[src/rtl/cordic_vector_phase.sv]
// Pipelined vectoring-mode CORDIC: converts an (i,q) sample into its phase
// in degrees (9.7 format, 0..<360) and its gain-scaled magnitude.
module cordic_vector_phase #(
  parameter int ITER = 16
) (
  input  logic        clock,
  input  logic        resest,
  input  logic [13:0] i_in,
  input  logic [13:0] q_in,
  input  logic        in_valid,
  output logic [15:0] phase_o,
  output logic [15:0] mag_o,
  output logic        out_valid
);

  localparam logic signed [25:0] Z_180      = 26'sd11796480;
  localparam logic signed [25:0] Z_360      = 26'sd23592960;
  localparam logic [15:0]        PHASE_FULL = 16'd46080;

  // Same angle table as the rotation-mode NCO so both blocks agree on scale.
  localparam logic signed [25:0] ROT_TAB [0:15] = '{
    26'sd2949120, 26'sd1740992, 26'sd919872, 26'sd466944,
    26'sd234368,  26'sd117312,  26'sd58688,  26'sd29312,
    26'sd14656,   26'sd7360,    26'sd3648,   26'sd1856,
    26'sd896,     26'sd448,     26'sd256,    26'sd128
  };

  logic signed [17:0] x_q [0:ITER];
  logic signed [17:0] x_d [0:ITER];
  logic signed [17:0] y_q [0:ITER];
  logic signed [17:0] y_d [0:ITER];
  logic signed [25:0] z_q [0:ITER];
  logic signed [25:0] z_d [0:ITER];
  logic               v_q [0:ITER];
  logic               v_d [0:ITER];
  logic               zero_q [0:ITER];
  logic               zero_d [0:ITER];

  logic [15:0] phase_q, phase_d;
  logic [15:0] mag_q, mag_d;
  logic        out_valid_q, out_valid_d;

  logic signed [17:0] i_ext, q_ext;
  logic signed [25:0] z_wrap;
  logic [26:0]        z_round;
  logic [15:0]        phase_new;
  logic [15:0]        mag_new;

  always_comb begin
    i_ext = {{2{i_in[13]}}, i_in, 2'b00};
    q_ext = {{2{q_in[13]}}, q_in, 2'b00};

    // Fold the left half-plane onto the right so the micro-rotations only
    // ever have to cover -90..+90 degrees; -8192 negates cleanly in 18 bits.
    if (i_in[13]) begin
      x_d[0] = -i_ext;
      y_d[0] = -q_ext;
      z_d[0] = Z_180;
    end else begin
      x_d[0] = i_ext;
      y_d[0] = q_ext;
      z_d[0] = '0;
    end
    v_d[0]    = in_valid;
    zero_d[0] = (i_in == 14'd0) && (q_in == 14'd0);

    for (int k = 0; k < ITER; k++) begin
      v_d[k+1]    = v_q[k];
      zero_d[k+1] = zero_q[k];
      if (!y_q[k][17]) begin
        x_d[k+1] = x_q[k] + (y_q[k] >>> k);
        y_d[k+1] = y_q[k] - (x_q[k] >>> k);
        z_d[k+1] = z_q[k] + ROT_TAB[k];
      end else begin
        x_d[k+1] = x_q[k] - (y_q[k] >>> k);
        y_d[k+1] = y_q[k] + (x_q[k] >>> k);
        z_d[k+1] = z_q[k] - ROT_TAB[k];
      end
    end

    z_wrap    = z_q[ITER][25] ? (z_q[ITER] + Z_360) : z_q[ITER];
    z_round   = {1'b0, z_wrap} + 27'd256;
    phase_new = 16'(z_round >> 9);
    mag_new   = 16'(x_q[ITER] >>> 2);

    phase_d     = phase_q;
    mag_d       = mag_q;
    out_valid_d = v_q[ITER];
    // A zero vector never steers y negative, so its z is meaningless.
    if (v_q[ITER]) begin
      phase_d = (zero_q[ITER] || (phase_new == PHASE_FULL)) ? 16'd0 : phase_new;
      mag_d   = mag_new;
    end
  end

  always_ff @(posedge clock or posedge resest) begin
    if (resest) begin
      for (int k = 0; k <= ITER; k++) begin
        x_q[k]    <= '0;
        y_q[k]    <= '0;
        z_q[k]    <= '0;
        v_q[k]    <= 1'b0;
        zero_q[k] <= 1'b0;
      end
      phase_q     <= '0;
      mag_q       <= '0;
      out_valid_q <= 1'b0;
    end else begin
      for (int k = 0; k <= ITER; k++) begin
        x_q[k]    <= x_d[k];
        y_q[k]    <= y_d[k];
        z_q[k]    <= z_d[k];
        v_q[k]    <= v_d[k];
        zero_q[k] <= zero_d[k];
      end
      phase_q     <= phase_d;
      mag_q       <= mag_d;
      out_valid_q <= out_valid_d;
    end
  end

  assign phase_o   = phase_q;
  assign mag_o     = mag_q;
  assign out_valid = out_valid_q;

endmodule

[config.mk]
export PLATFORM = ihp-sg13g2
export DESIGN_NAME = cordic_vector_phase
export DESIGN_NICKNAME = d
export VERILOG_FILES = /design/src/rtl/cordic_vector_phase.sv
export SDC_FILE = /design/constraint.sdc
export NUM_CORES = 2
export LEC_CHECK = 0
export ABC_AREA = 1
export BUFFER_PORTS_ARGS = -buffer_cell sg13g2_buf_2
export CAP_MARGIN = 20
export CORE_ASPECT_RATIO = 0.8
export CORE_MARGIN = 20
export CORE_UTILIZATION = 55
export CTS_BUF_LIST = sg13g2_buf_8
export DETAILED_ROUTE_END_ITERATION = 6
export GPL_ROUTABILITY_DRIVEN = 1
export HOLD_SLACK_MARGIN = 0.08
export PLACE_DENSITY = 0.77
export SLEW_MARGIN = 20
export SYNTH_ARGS = -nofsm -noshare
export SYNTH_HDL_FRONTEND = slang
export SYNTH_SLANG_ARGS = --single-unit
export TNS_END_PERCENT = 20
[constraint.sdc]
create_clock -name clock -period 21.1 [get_ports clock]
set_clock_uncertainty 0.1 [all_clocks]
set_input_delay 2.11 -clock clock [delete_from_list [all_inputs] [get_ports clock]]
set_output_delay 2.11 -clock clock [all_outputs]
set_load 0.1 [all_outputs]
== Yosys cells after proc, flatten, opt, wreduce, memory -nomap -nowiden ==
Index checks and enable logic that the tools add are counted.

* Flip-flop bits (word level): 1101

* Add/subtract/negate cells: 97
* Equality and inequality tests: 1
* Mux-type cells: 52
* Reductions and logical operators: 4

{| class="wikitable"
|+ Operators by type and width
! operator !! number
|-
| 2-to-1 mux 18 bit || 33
|-
| 2-to-1 mux 26 bit || 16
|-
| adder 26 x 10 -> 26 bit, second input constant || 2
|-
| subtractor 26 x 10 -> 26 bit, second input constant || 2
|-
| adder 18 x 10 -> 18 bit || 2
|-
| adder 18 x 11 -> 18 bit || 2
|-
| adder 18 x 12 -> 18 bit || 2
|-
| adder 18 x 13 -> 18 bit || 2
|-
| adder 18 x 14 -> 18 bit || 2
|-
| adder 18 x 15 -> 18 bit || 2
|-
| adder 18 x 16 -> 18 bit || 2
|-
| adder 18 x 17 -> 18 bit || 2
|-
| adder 18 x 4 -> 18 bit || 2
|-
| adder 18 x 5 -> 18 bit || 2
|-
| adder 18 x 6 -> 18 bit || 2
|-
| adder 18 x 7 -> 18 bit || 2
|-
| adder 18 x 8 -> 18 bit || 2
|-
| adder 18 x 9 -> 18 bit || 2
|-
| negation 16 -> 18 bit || 2
|-
| subtractor 18 x 10 -> 18 bit || 2
|-
| subtractor 18 x 11 -> 18 bit || 2
|-
| subtractor 18 x 12 -> 18 bit || 2
|-
| subtractor 18 x 13 -> 18 bit || 2
|-
| subtractor 18 x 14 -> 18 bit || 2
|-
| other kinds (50) || 61
|}

== Depth between registers and ports, before layout ==
* Word-level depth: 6
* Depth in mapped cells: 26
* Depth with buffers taken out: 25

== Least setup slack after synthesis ==
OpenSTA, ideal clock, no wires.

* Path kind: input to register
* Start: input port q_in[1]
* End: register y_q[303] (netlist bit)
* Arrival time: 3.287 ns
* Setup slack: 17.588 ns
* Stages: 14
* Cells stage by stage: inv_1 > nand3_1 > or2_1 > buf_1 > nor3_1 > nand2_1 > or2_1 > or2_1 > nor2_1 > inv_1 > nor3_1 > nand2b_1 > nand2_1 > xnor2_1

{| class="wikitable"
|+ RTL lines
! item !! line !! RTL
|-
| from (decl) || 9 || <nowiki>input logic [13:0] q_in,</nowiki>
|-
| to (signal, indexed assignment) || 111 || <nowiki>y_q[k] <= y_d[k];</nowiki>
|-
| to (decl) || 30 || <nowiki>logic signed [17:0] y_q [0:ITER];</nowiki>
|}

==> results.cfg <==
[run_status]
status = complete, but fails checks
failed_checks = max-fanout violations

[global_routing]
grt_use_total = 0.0877
grt_pass1_vias = 43300
grt_overflow = 0
grt_max_degree = 17
grt_first_pass_wirelength_um = 255000
antenna_found_initial = 0

[routing]
drt-total-wl_um = 155000
wl_metal4_um = 3380
first_pass_iters = 5
via_per_inst = 5.77
drt_drc_violations_left = 0
wl_metal2_um = 79600
first_iter_violations = 1900
ant_nets = 0
wl_per_cell_um = 20.9
num_vias = 42900
wl_metal3_um = 71900

[finish]
drive_gt1_frac = 0.0559
syn_to_final_growth_pct = 3.46
layout_common_cells = nand2_1, dfrbpq_1, xnor2_1, inv_1, nor2_1
antenna_cells = 0
fin_nets = 7450
layout_commonest_cell = nand2_1
fillers = 10000

[critical_path]
crit_type = in2async
required_ns = 21.31
critPathMaxFanout = 8
rr_startpoint = y_q[161]
critical_path.startpoint_type = input pin
critPathLaunch = resest
endpoint_kind = asynchronous set/reset pin
cp.arrival_ns = 4.28

[min_path]
holdCritStartpoint = z_q[110]
worstHoldPathType = reg2reg

[yosys]
synth_fp_nets = 7259
synth_seq_cells = 925
syn_inst = 7228
synth-xor-area-share = 0.194
synth-compound-area-share = 0.0690
avgSynthCellArea_sq_um = 14.5
ys.flop_type = dfrbpq_1
ys_seq_area_frac = 0.431
synth_comb_area_leader = simple AND/OR/NAND/NOR gates
synth_cell_type_count = 40
synthMuxAreaShare = 0.00276
syn_area_sq_um = 105000
synth-simple-area-share = 0.227
yosys_warnings = 1

[die]
die_x_um = 529
nWellTaps = 0
rows = 102
die_area_sq_um = 228000
coreArea_sq_um = 188000
die_h_um = 431
ios = 64
initial_core_util = 0.558

[timing]
setup-tns-final_ns = 0
fmax_mhz = 246
finalSetupViolations = 0
worst_slew_margin_rel = 0.782
hold_viol_final = 0
drv_fanout = 1
timing.final.crit_period_ns = 4.07
worst_pin_slew_ns = 0.547
finalMaxSlewViolations = 0
rsz0062_at_grt = no
post-route-period-util = 0.193

[placement]
gp_congestion = 0.482
dp_hpwl_um = 125000
portBuffers = 63

[clock_network]
ctsResizeCount = 0
clockRootBuffer = buf_8
cts_buffer_depth = 4
cts_num_sinks = 925
htree_levels = 5
clk_pin_slew_worst_paths_ns = 0.03
clk_latency_ns = 0.47
cts_setup_buffers = 0
tritoncts = done
cts_buffers = 165

[flow_run]
maxCapViolCount = 0
[sequential cells by signal, indices dropped and copies added, names as in the netlist]
register and cells:
zero_q 1, v_d 16, zero_d 16, out_valid 1
phase_o 16, z_q 296, mag_o 16, y_q 267
out_valid_d 1, x_q 279, mag_new 16
[critical path: stages]
cell,delay [ns]
buf_2,0.06
inv_1,0.14
buf_1,0.24
buf_1,0.23
buf_1,0.22
buf_1,0.23
buf_1,0.25
buf_1,0.24
buf_1,0.18
buf_1,0.18
buf_1,0.18
[stage by stage]
stage | hold WS [ns] | cells | util | setup WS [ns] | area, sq um
after floorplan | 0.0836 | 7228 | - | 3.19 | 105000
after global placement | 0.0848 | 7251 | 0.555 | 16.60 | 104000
after detailed placement | 0.0842 | 7251 | 0.555 | 16.51 | 104000
after CTS | 0.0904 | 7430 | 0.577 | 17.05 | 109000
after global routing | 0.0911 | 7430 | 0.577 | 16.95 | 109000
final | 0.0879 | 7430 | 0.577 | 17.03 | 109000
[final timing paths]
check	endpoint	slack [ns]	cells past startpoint
setup / recovery	x_q[185]	17.03	11
hold / removal	z_q[84]	0.09	0
setup reg to reg	z_q[206]	18.25	20
hold reg to reg	z_q[84]	0.09	0
max in group clock	zero_d[15]	17.69	13
min in group asynchronous	y_q[74]	1.91	2
[layout make-up]
type,count,area [sq um],area share
flip-flops and latches,925,45300,0.417
multi-input cells,5123,51700,0.476
inverters,838,4680,0.0431
clock buffers,178,4200,0.0386
repair buffers,364,2770,0.0254
tie cells,2,14.5,0.000134
[cells in the mapped netlist, types with 3 or more instances]
library cell | count | area [sq um]
nand2_1 | 1239 | 8990
dfrbpq_1 | 925 | 45300
xnor2_1 | 873 | 12700
inv_1 | 802 | 4370
nor2_1 | 590 | 4280
xor2_1 | 530 | 7690
o21ai_1 | 473 | 4290
nand3_1 | 420 | 3810
a21oi_1 | 250 | 2270
buf_1 | 233 | 1690
nand2b_1 | 190 | 1720
nor2b_1 | 182 | 1650
nand2_2 | 55 | 599
nor2_2 | 44 | 479
buf_4 | 42 | 610
buf_2 | 40 | 363
and2_1 | 38 | 345
nand4_1 | 38 | 414
nor3_1 | 37 | 336
nand3b_1 | 35 | 445
a22oi_1 | 28 | 304
inv_2 | 28 | 203
buf_8 | 20 | 472
mux2_1 | 16 | 290
or2_1 | 16 | 145
nor3_2 | 15 | 245
a21o_1 | 13 | 165
a21oi_2 | 12 | 174
nor4_1 | 10 | 109
inv_4 | 7 | 76.2
nand2b_2 | 7 | 102
nor2b_2 | 5 | 63.5
buf_16 | 4 | 181
a221oi_1 | 3 | 43.5
and3_1 | 3 | 38.1
[logic make-up (layout without fill, tap and decap cells)]
family	count (synthesis)	after routing
DFF	925	925
xor gates and xnor gates	1403	1403
other	2	2
AOI/OAI and AO/OA	779	779
buffers and inverters	1178	1380
muxes	16	16
and+or+nand+nor	2925	2925
[per-layer routing]
layer	global-route usage	part of all wire	vias up
Metal2	0.203	0.51	18700
Metal3	0.151	0.46	675
Metal1	-	-	23500
Metal4	0.000621	0.022	14
Metal5	0.000472	0.0019	-
[timing repair]
action	4_1_cts	5_1_grt
endpoints found under the hold margin	1	0
setup endpoints to repair	0	0
hold buffers	1	0
Power is left out: the tool's default activity adds up to more than one toggle a clock period on the data nets, which glitch-free logic cannot reach.
